### src/rtl/sample_rr_arbiter.sv
// Round-robin arbiter that multiplexes NUM_REQ valid/ready byte streams onto one
// registered output beat, granting bursts of up to MAX_BURST beats per owner.
module sample_rr_arbiter #(
  parameter int NUM_REQ   = 4,
  parameter int DATA_W    = 8,
  parameter int MAX_BURST = 4
) (
  input  logic                        clk_in,
  input  logic                        rst_low_in,
  input  logic [NUM_REQ-1:0]          req_valid_in,
  input  logic [NUM_REQ*DATA_W-1:0]   req_data_in,
  output logic [NUM_REQ-1:0]          req_ready_out,
  output logic                        data_valid_out,
  output logic [DATA_W-1:0]           data_out,
  input  logic                        data_ready_in,
  output logic [NUM_REQ-1:0]          grant_out,
  output logic                        busy_out
);

  localparam int PW = (NUM_REQ > 1) ? $clog2(NUM_REQ) : 1;
  localparam int CW = $clog2(MAX_BURST + 1);

  typedef enum logic {IDLE, GRANT} state_t;

  state_t          state;
  logic [PW-1:0]   ptr;
  logic [PW-1:0]   owner;
  logic [CW-1:0]   count;

  logic            found;
  logic [PW-1:0]   pick_idx;
  logic            owner_valid;
  logic            slot_free;
  logic            accept;
  logic            last_beat;
  logic [PW-1:0]   next_ptr;

  // Search starts at the pointer and wraps, so the previous owner is checked last.
  always_comb begin
    int unsigned cand;
    found    = 1'b0;
    pick_idx = '0;
    for (int unsigned k = 0; k < NUM_REQ; k++) begin
      cand = int'(ptr) + k;
      if (cand >= NUM_REQ) cand = cand - NUM_REQ;
      if (!found && req_valid_in[PW'(cand)]) begin
        found    = 1'b1;
        pick_idx = PW'(cand);
      end
    end
  end

  assign owner_valid = req_valid_in[owner];
  assign slot_free   = !data_valid_out || data_ready_in;
  assign accept      = (state == GRANT) && owner_valid && slot_free;
  assign last_beat   = (count == CW'(MAX_BURST - 1));
  assign next_ptr    = (owner == PW'(NUM_REQ - 1)) ? '0 : owner + 1'b1;

  always_comb begin
    req_ready_out = '0;
    if (state == GRANT) req_ready_out[owner] = slot_free;
  end

  always_ff @(posedge clk_in or negedge rst_low_in) begin
    if (!rst_low_in) begin
      state          <= IDLE;
      ptr            <= '0;
      owner          <= '0;
      count          <= '0;
      grant_out      <= '0;
      busy_out       <= 1'b0;
      data_valid_out <= 1'b0;
      data_out       <= '0;
    end else begin
      // Output slot: a new accept overrides a drain so back-to-back beats stream.
      if (accept) begin
        data_out       <= req_data_in[owner*DATA_W +: DATA_W];
        data_valid_out <= 1'b1;
      end else if (data_valid_out && data_ready_in) begin
        data_valid_out <= 1'b0;
      end

      case (state)
        IDLE: begin
          if (found) begin
            state     <= GRANT;
            owner     <= pick_idx;
            grant_out <= NUM_REQ'(1) << pick_idx;
            busy_out  <= 1'b1;
            count     <= '0;
          end
        end
        GRANT: begin
          if (!owner_valid || (accept && last_beat)) begin
            state     <= IDLE;
            grant_out <= '0;
            busy_out  <= 1'b0;
            ptr       <= next_ptr;
          end else if (accept) begin
            count <= count + 1'b1;
          end
        end
        default: state <= IDLE;
      endcase
    end
  end

endmodule

### config.mk
export PLATFORM = ihp-sg13g2
export DESIGN_NAME = sample_rr_arbiter
export DESIGN_NICKNAME = d
export VERILOG_FILES = /design/src/rtl/sample_rr_arbiter.sv
export SDC_FILE = /design/constraint.sdc
export NUM_CORES = 1
export LEC_CHECK = 0
export ABC_AREA = 1
export CAP_MARGIN = 20
export CORE_UTILIZATION = 57
export DETAILED_ROUTE_END_ITERATION = 12
export DONT_BUFFER_PORTS = 1
export MAX_ROUTING_LAYER = Metal4
export PLACE_DENSITY = 0.75
export SKIP_CTS_REPAIR_TIMING = 1
export SYNTH_ARGS = -nofsm -noshare
export SYNTH_HDL_FRONTEND = slang
export SYNTH_SLANG_ARGS = --single-unit
### constraint.sdc
create_clock -name clk_in -period 1.15 [get_ports clk_in]
set_input_delay 0.1725 -clock clk_in [delete_from_list [all_inputs] [get_ports clk_in]]
set_output_delay 0.1725 -clock clk_in [all_outputs]
set_load 0.02 [all_outputs]
==> flow_summary.json, run 1 <==
{
  "place_ws_ps": 33.7,
  "min_period_over_period_pct": 100,
  "drc": 0,
  "fin_util_pct": 65.7,
  "synth-seq-cells": 22,
  "antenna_found_initial": 0,
  "netlist.area_leader.share_pct": 43.4,
  "status": "complete, but fails checks",
  "synthMuxAreaShare_pct": 0,
  "fmax_mhz": 866,
  "worstHoldStart": "data_ready_in",
  "drt_iter0_markers": 61,
  "violations": "setup timing",
  "clk_latency_ps": 200,
  "worstSetupPathType": "flop to flop",
  "ir_drop_v": 0.0153,
  "nets": 248,
  "cts_max_path_buffers": 2,
  "holdWs_ps": 55.0,
  "grt_use_metal3_pct": 10.1,
  "cts-root-buf": "buf_2",
  "first_pass_iters": 5,
  "p_per_area_nw_per_um2": 1360,
  "cts_buffers": 5,
  "rsz0062_at_grt": "yes",
  "synth.most_common_cell": "nand2_1",
  "grt_pass1_vias": 1233,
  "netlist_area_sq_um": 2480,
  "required_ps": 1230,
  "grt_pass1_wl_um": 7780,
  "cp_slowest_cell": "dfrbpq_2",
  "critPathCaptureType": "flop",
  "cts_tree": "built",
  "gr-usage-metal2_pct": 18.8,
  "total_leakage_power_nw": 102,
  "synthTopCellsByArea": "dfrbpq_1 43%, nand2_1 13%, a22oi_1 7.0%",
  "fillers": 229,
  "worstPathArrival_ps": 1240,
  "area_growth_pct": 11.1,
  "io_pins": 57,
  "viasPerCell": 6.20,
  "grt_max_degree": 23,
  "grt_busiest_layer": "Metal2",
  "worstSetupStartpoint": "ptr[0]",
  "multi_input_area_sq_um": 1280,
  "drv_fanout": 0,
  "design_area_sq_um": 2760,
  "synth_top_cells_by_count": "43 x nand2_1, 22 x dfrbpq_1, 18 x nor2_1",
  "die-area_sq_um": 10200,
  "slew_viol_final": 0,
  "routabilityCongestion": 0.660,
  "fp.dieH_um": 101,
  "port_buffers": 0,
  "synth_cells": 182,
  "syn_nets": 221,
  "path_clk_slew_ps": 70,
  "grt_use_metal4_pct": 0,
  "clock-sinks": 22,
  "crit_fanout": 8,
  "relSlewSlack_pct": 91.3,
  "dpl.hpwl_um": 4130,
  "track_usage_pct": 9.66,
  "finalPower_mw": 3.74,
  "h-tree-depth": 2,
  "synth-compound-area-share_pct": 19.9,
  "num_rows": 17,
  "synth-main-ff-cell": "dfrbpq_1",
  "die_w_um": 101,
  "drive_gt1_share_pct": 26.3,
  "antenna_cells": 0,
  "synth_seq_area_share_pct": 43.4,
  "r2r_start": "ptr[0]",
  "synth_largest_area_cell": "dfrbpq_1",
  "placedInstanceArea_sq_um": 2550,
  "path_cells": "buf_8 -> xnor2_1 -> nand2_1 -> inv_2 -> nor2_2 -> nand2_2 -> nand2_1 -> nand2_2 -> buf_1 -> a21oi_1",
  "synth_simple_gate_area_share_pct": 28.1,
  "hold_violations": 0,
  "seqCellArea_sq_um": 1090,
  "avgSynthCellArea_sq_um": 13.6,
  "wl_per_cell_um": 24.8,
  "critPathMaxStageDelay_ps": 210,
  "start_util_pct": 59.2,
  "finalClockSkew_ps": 6.84,
  "tapCellCount": 0,
  "finalWirelength_um": 5190,
  "ant_nets": 0,
  "setup_violations": 1,
  "synth_xor_area_share_pct": 1.17,
  "worst_slack_ps": -4.75,
  "worstMarginPinSlew_ps": 219,
  "startpoint_type": "flop",
  "finalCriticalPeriod_ps": 1150,
  "hp-class": "primary input to flop",
  "synth.distinct_cells": 24,
  "cap_violations": 0,
  "gr-total-overflow": 0,
  "yosys_warnings": 1,
  "core_area_sq_um": 4190,
  "synth_comb_area_leader": "simple AND/OR/NAND/NOR gates",
  "dr_total_vias": 1296
}
## power by group
group	internal, mW	switching, mW
clock	0.0923	0.165
combinational	0.699	1.03
sequential	1.50	0.247
## critical path, delay by kind of cell, from the launching register on
| family | cells | cell delay [ps] |
|---|---|---|
| AOI/OAI and AO/OA | 1 | 60 |
| xor gates and xnor gates | 1 | 150 |
| buffers and inverters | 3 | 200 |
| DFF | 1 | 210 |
| and+or+nand+nor | 5 | 410 |
## area by class of cell
class,count,share of cell area [%]
clock inverter,2,0.395
multi-input combinational,134,46.3
sequential,22,39.3
timing repair buffer,23,7.04
clock buffer,5,1.64
inverter,23,5.26
## stage by stage
step,setup TNS [ps],cells
floorplan,0,182
global placement,0,192
detailed placement,0,192
CTS,-177,199
global route,-665,209
finish,-4.75,209
## state kept, by name, summed over array words and instances (netlist names)
| signal | count |
|---|---|
| busy_out | 1 |
| count | 3 |
| state | 1 |
| owner | 2 |
| data_out | 8 |
| grant_out | 4 |
| data_valid_out | 1 |
| ptr | 2 |
## placed cells by master (no fill, tap or decap)
master	instances
nand2_1	37
dfrbpq_1	18
inv_1	16
a22oi_1	16
buf_1	16
nand2_2	15
nor2_1	14
a21oi_1	12
buf_2	11
o21ai_1	9
nor2_2	9
a21o_1	9
inv_2	8
dfrbpq_2	4
nor2b_2	2
nor3_2	2
nand3_1	2
inv_4	1
a21oi_2	1
xnor2_1	1
nand4_1	1
xor2_1	1
nor3_1	1
nand2b_2	1
nand3b_1	1
buf_8	1
## routing by layer
| metal | vias to the layer above | part of all wire (%) | wire length (um) |
|---|---|---|---|
| Metal5 | - | 0 | 0 |
| Metal4 | 0 | 5.7 | 298 |
| Metal3 | 56 | 41 | 2100 |
| Metal2 | 571 | 54 | 2780 |
| Metal1 | 669 | - | - |
## kinds of logic (layout without fill, tap and decap cells)
family,count (synthesis),in the layout
AOI/OAI and AO/OA,47,47
xor gates and xnor gates,2,2
buffers and inverters,26,53
DFF,22,22
and+or+nand+nor,85,85
## final timing paths
kind                             endpoint  slack (ps)  depth (start not counted)
setup reg to reg                 owner[0]          -5                         10
max in group asynchronous     data_out[3]        1060                          0
hold / removal             data_valid_out          50                          1
min in group asynchronous        busy_out          60                          0
hold reg to reg                  count[2]         280                          2
setup / recovery                 owner[0]          -5                         10
Note: power is estimated with default switching activity, not from simulation.
==> run 2, diff against run 1 <==
--- a/config.mk
+++ b/config.mk
@@ -7,11 +7,12 @@
 export LEC_CHECK = 0
 export ABC_AREA = 1
 export CAP_MARGIN = 20
-export CORE_UTILIZATION = 57
+export CORE_MARGIN = 18
+export CORE_UTILIZATION = 62
 export DETAILED_ROUTE_END_ITERATION = 12
 export DONT_BUFFER_PORTS = 1
 export MAX_ROUTING_LAYER = Metal4
-export PLACE_DENSITY = 0.75
+export PLACE_DENSITY = 0.81
 export SKIP_CTS_REPAIR_TIMING = 1
 export SYNTH_ARGS = -nofsm -noshare
 export SYNTH_HDL_FRONTEND = slang
==> run 2 against run 1 <==
Effect of this change: the flow now finishes without violations; via count up 2.0%; global-route usage up 0.45 points; power up 2.3%; hold slack worse by 1.7 ps; fmax up 4.0%; critical path type unchanged; largest power group is now combinational logic.
==> flow_summary.json, run 2 (same netlist as run 1, synthesis figures left out) <==
{
  "status": "finished clean",
  "reg.largest.list": "data_out (8), grant_out (4), count (3)",
  "seq_power_share_pct": 45.9,
  "min_period_over_period_pct": 96.5,
  "hold_violations": 0,
  "cap_violations": 0,
  "swShare_pct": 38.8,
  "holdWs_ps": 53.3,
  "first_pass_iters": 4,
  "die-area_sq_um": 9850,
  "path_cells": "buf_8 -> buf_1 -> nor2_1 -> nor3_2 -> inv_1 -> o21ai_1 -> nand2_2 -> nor3_1 -> nand2_1 -> nand2_1",
  "grt_pass1_wl_um": 7680,
  "finalClockSkew_ps": 11.7,
  "grt_pass1_vias": 1190,
  "cts_buffers": 5,
  "wl_per_cell_um": 25.5,
  "gr-usage-metal2_pct": 19.0,
  "cp_slowest_cell": "dfrbpq_2",
  "grt_busiest_layer": "Metal2",
  "area_growth_pct": 13.0,
  "hp-class": "primary input to async pin",
  "finalCriticalPeriod_ps": 1110,
  "gr-total-overflow": 0,
  "final_common_cell": "nand2_1",
  "routabilityCongestion": 0.596,
  "cpMostUsedCell": "nand2_1",
  "io_pins": 57,
  "track_usage_pct": 10.1,
  "dpl.hpwl_um": 4190,
  "start_util_pct": 65.3,
  "routed-wl-metal3_um": 2360,
  "metal2Wirelength_um": 2790,
  "pwr-share-comb_pct": 47.2,
  "multi_input_area_sq_um": 1290,
  "nets": 250,
  "largest_reg_flops": 8,
  "port_buffers": 0,
  "power.switching_mw": 1.48,
  "fp.dieH_um": 99.3,
  "worstPathArrival_ps": 1200,
  "worstSetupPathType": "flop to flop",
  "worst_slack_ps": 39.9,
  "total_leakage_power_nw": 78.9,
  "relSlewSlack_pct": 90.7,
  "largest_register": "data_out",
  "drive_gt1_share_pct": 27.5,
  "required_ps": 1240,
  "crit_fanout": 8,
  "p_per_area_nw_per_um2": 1360,
  "fin_util_pct": 73.8,
  "drv_fanout": 0,
  "metal4_length_um": 222,
  "dr_total_vias": 1322,
  "path_clk_slew_ps": 80,
  "clk_latency_ps": 210,
  "antenna_cells": 0,
  "drt_iter0_markers": 110,
  "cts-root-buf": "buf_2",
  "cts_max_path_buffers": 2,
  "tapCellCount": 0,
  "clkPwrFrac_pct": 6.9,
  "rsz0062_at_grt": "yes",
  "intPower_mw": 2.34,
  "startpoint_type": "flop",
  "grt_max_degree": 23,
  "grt_use_metal4_pct": 0,
  "ir_drop_v": 0.0108,
  "cts_tree": "built",
  "finalWirelength_um": 5380,
  "num_rows": 16,
  "fmax_mhz": 901,
  "slew_viol_final": 0,
  "place_ws_ps": -15.8,
  "critPathCaptureType": "flop",
  "viasPerCell": 6.27,
  "fillers": 180,
  "critPathMaxStageDelay_ps": 220,
  "grt_use_metal3_pct": 11.0,
  "ant_nets": 0,
  "die_w_um": 99.3,
  "setup_violations": 0,
  "core_area_sq_um": 3800,
  "h-tree-depth": 2,
  "mostFrequentLayoutCells": "35 x nand2_1, 19 x dfrbpq_1, 18 x buf_1, 17 x nand2_2",
  "clock-sinks": 22,
  "antenna_found_initial": 0,
  "drc": 0,
  "worstMarginPinSlew_ps": 234,
  "seqCellArea_sq_um": 1080
}
[run 2: final timing paths]
path	from	end	slack (ps)	depth (start not counted)
setup / recovery	ptr[0]	grant_out[0]	40	10
hold / removal	rst_low_in	owner[0]	50	0
setup reg to reg	ptr[0]	grant_out[0]	40	10
hold reg to reg	count[2]	count[2]	280	2
max in group asynchronous	rst_low_in	data_out[5]	1060	0
min in group clk_in	data_ready_in	data_valid_out	60	1
[run 2: metal layers]
layer / vias up / part of all wire, %
Metal5: - / 0
Metal4: 0 / 4.1
Metal3: 46 / 44
Metal2: 599 / 52
Metal1: 677 / -
[run 2: area by class of cell]
type	count	share of cell area [%]
clock inverters	2	0.388
multi-input cells	134	46.1
flip-flops and latches	22	38.6
repair buffers	25	8.15
inverters	23	5.17
clock buffers	5	1.62
[run 2: worst max-delay path: cells and delay by family, from the launching register on]
family / cells / cell delay, ps
buffers and inverters: 3 / 210
AOI/OAI and AO/OA: 1 / 60
and+or+nand+nor: 6 / 510
DFF: 1 / 220
[run 2: power groups by stage]
stage / registers (mW) / clock network (mW) / logic (mW)
floorplan: 1.72 / 0 / 1.15
global placement: 1.75 / 0 / 1.41
detailed placement: 1.76 / 0 / 1.48
CTS: 1.74 / 0.264 / 1.49
global route: 1.78 / 0.295 / 2.02
finish: 1.76 / 0.264 / 1.81
[run 2: metrics by stage]
step | total power [mW] | std cells | setup TNS [ps] | cell area, sq um
after floorplan | 2.88 | 182 | 0 | 2480
final | 3.83 | 211 | 0 | 2810
after global routing | 4.09 | 211 | -350 | 2810
after global placement | 3.16 | 191 | 0 | 2540
after detailed placement | 3.24 | 191 | -24.5 | 2540
after CTS | 3.50 | 198 | -318 | 2600
==> run 3, diff against run 2 <==
--- a/config.mk
+++ b/config.mk
@@ -9,6 +9,7 @@
 export CAP_MARGIN = 20
 export CORE_MARGIN = 18
 export CORE_UTILIZATION = 62
+export CTS_BUF_LIST = sg13g2_buf_16
 export DETAILED_ROUTE_END_ITERATION = 12
 export DONT_BUFFER_PORTS = 1
 export MAX_ROUTING_LAYER = Metal4
==> run 3 against run 2 <==
Effect of this change: via count is 2.6% lower; final area grew 4.9%; clock power rose to 3.3 times the previous value; sequential cell count unchanged; first-iteration DRC count increased by 1.8%; die area stayed put; final cell count decreased by 0.95%; combinational power down 4%; worst setup slack better by 6.3 ps; critical endpoint is now owner[0].
==> flow_summary.json, run 3 (same netlist as run 1, synthesis figures left out) <==
{
  "status": "finished clean",
  "setup_violations": 0,
  "worstPathArrival_ps": 1120,
  "cpMostUsedCell": "nand2_2",
  "slew_viol_final": 0,
  "worstMarginPinSlew_ps": 232,
  "path_cells": "buf_8 -> xnor2_1 -> nand2_1 -> inv_1 -> nor2_2 -> nand2_2 -> nand3_1 -> nand2_2 -> buf_2 -> a21oi_2",
  "crit_fanout": 8,
  "viasPerCell": 6.16,
  "finalWirelength_um": 5340,
  "total_leakage_power_nw": 75.0,
  "drt_iter0_markers": 112,
  "area_growth_pct": 18.6,
  "die_w_um": 99.3,
  "drv_fanout": 0,
  "min_period_over_period_pct": 96.0,
  "rrSetupSlack_ps": 50,
  "drive_gt1_share_pct": 25.8,
  "start_util_pct": 65.3,
  "grt_pass1_wl_um": 7730,
  "critPathMaxStageDelay_ps": 190,
  "fp.dieH_um": 99.3,
  "antenna_found_initial": 0,
  "ant_nets": 0,
  "p_per_area_nw_per_um2": 1490,
  "hold_violations": 0,
  "relSlewSlack_pct": 90.8,
  "dpl.hpwl_um": 4190,
  "first_pass_iters": 4,
  "clk_latency_ps": 130,
  "cts_max_path_buffers": 2,
  "startpoint_type": "flop",
  "track_usage_pct": 10.3,
  "dr_total_vias": 1287,
  "cts_tree": "built",
  "cts-root-buf": "buf_16",
  "finalCriticalPeriod_ps": 1100,
  "core_area_sq_um": 3800,
  "reg.largest.list": "data_out (8), grant_out (4), count (3)",
  "mostFrequentLayoutCells": "35 x nand2_1, 20 x dfrbpq_1, 18 x buf_1, 17 x nand2_2",
  "rsz0062_at_grt": "yes",
  "hp-class": "primary input to flop",
  "fillers": 166,
  "num_rows": 16,
  "drc": 0,
  "antenna_cells": 0,
  "fin_util_pct": 77.4,
  "cp_slowest_cell": "dfrbpq_2",
  "h-tree-depth": 2,
  "final_common_cell": "nand2_1",
  "finalClockSkew_ps": 0.903,
  "worstSetupPathType": "flop to flop",
  "seqCellArea_sq_um": 1080,
  "grt_pass1_vias": 1183,
  "gr-total-overflow": 0,
  "nets": 248,
  "grt_max_degree": 23,
  "design_area_sq_um": 2940,
  "largest_register": "data_out",
  "required_ps": 1170,
  "multi_input_area_sq_um": 1290,
  "largest_reg_flops": 8,
  "clock-sinks": 22,
  "io_pins": 57,
  "die-area_sq_um": 9850,
  "port_buffers": 0,
  "ir_drop_v": 0.0120,
  "path_clk_slew_ps": 20,
  "fmax_mhz": 906,
  "cap_violations": 0,
  "critPathCaptureType": "flop",
  "wl_per_cell_um": 25.5,
  "cp_top_family": "simple AND/OR/NAND/NOR gates",
  "setup_tns_ps": 0,
  "routabilityCongestion": 0.596,
  "worst-path-buf-inv": 3,
  "placedInstanceArea_sq_um": 2540,
  "tapCellCount": 0,
  "cts_buffers": 5
}
==> run 3: changes by cell type in the layout (fill, tap and decap cells not counted) <==
cell      change
buf_16        +5
buf_2         -5
buf_4         -1
buf_8         -1
dfrbpq_1      +1
dfrbpq_2      -1
nor2b_1       +1
nor2b_2       -1
==> run 3: final cells by class <==
cell class / count / share of cell area (%)
timing repair buffer: 23 / 6.47
sequential: 22 / 36.7
clock inverter: 2 / 0.370
clock buffer: 5 / 7.71
multi-input combinational: 134 / 43.8
inverter: 23 / 4.93
==> run 3: path summary, 6_finish.rpt <==
kind,startpoint,end,depth (start not counted)
worst max-delay path,ptr[0],owner[0],10
worst min-delay path,data_ready_in,data_valid_out,1
worst max register to register,ptr[0],owner[0],10
worst min register to register,count[2],count[2],2
max in group asynchronous,rst_low_in,grant_out[0],0
min in group asynchronous,rst_low_in,data_out[1],0
==> run 3: stage by stage <==
stage | setup WS [ps] | power (mW) | instances | hold WS [ps]
6_report | 46.2 | 4.37 | 209 | 131
5_1_grt | -34.0 | 4.67 | 209 | 132
4_1_cts | -24.6 | 4.13 | 198 | 123
3_5_place_dp | -15.8 | 3.24 | 191 | 258
3_3_place_gp | 39.4 | 3.16 | 191 | 256
2_1_floorplan | 149 | 2.88 | 182 | 246
==> run 3: power by group <==
part	total [mW]	internal [mW]	switching, mW
logic	1.74	0.695	1.04
registers	1.76	1.51	0.251
clock network	0.878	0.638	0.240
==> run 3: per-layer routing <==
metal,global-route usage (%),wire length (um),vias up
Metal5,-,0,-
Metal4,0,224,0
Metal3,11.0,2340,36
Metal2,19.6,2780,581
Metal1,-,-,670
==> run 3: worst register-to-register path, delay by kind of cell (launching register included) <==
kind / cells / stage delay (ps)
and+or+nand+nor: 5 / 380
buffers and inverters: 3 / 220
DFF: 1 / 190
xor gates and xnor gates: 1 / 140
AOI/OAI and AO/OA: 1 / 40
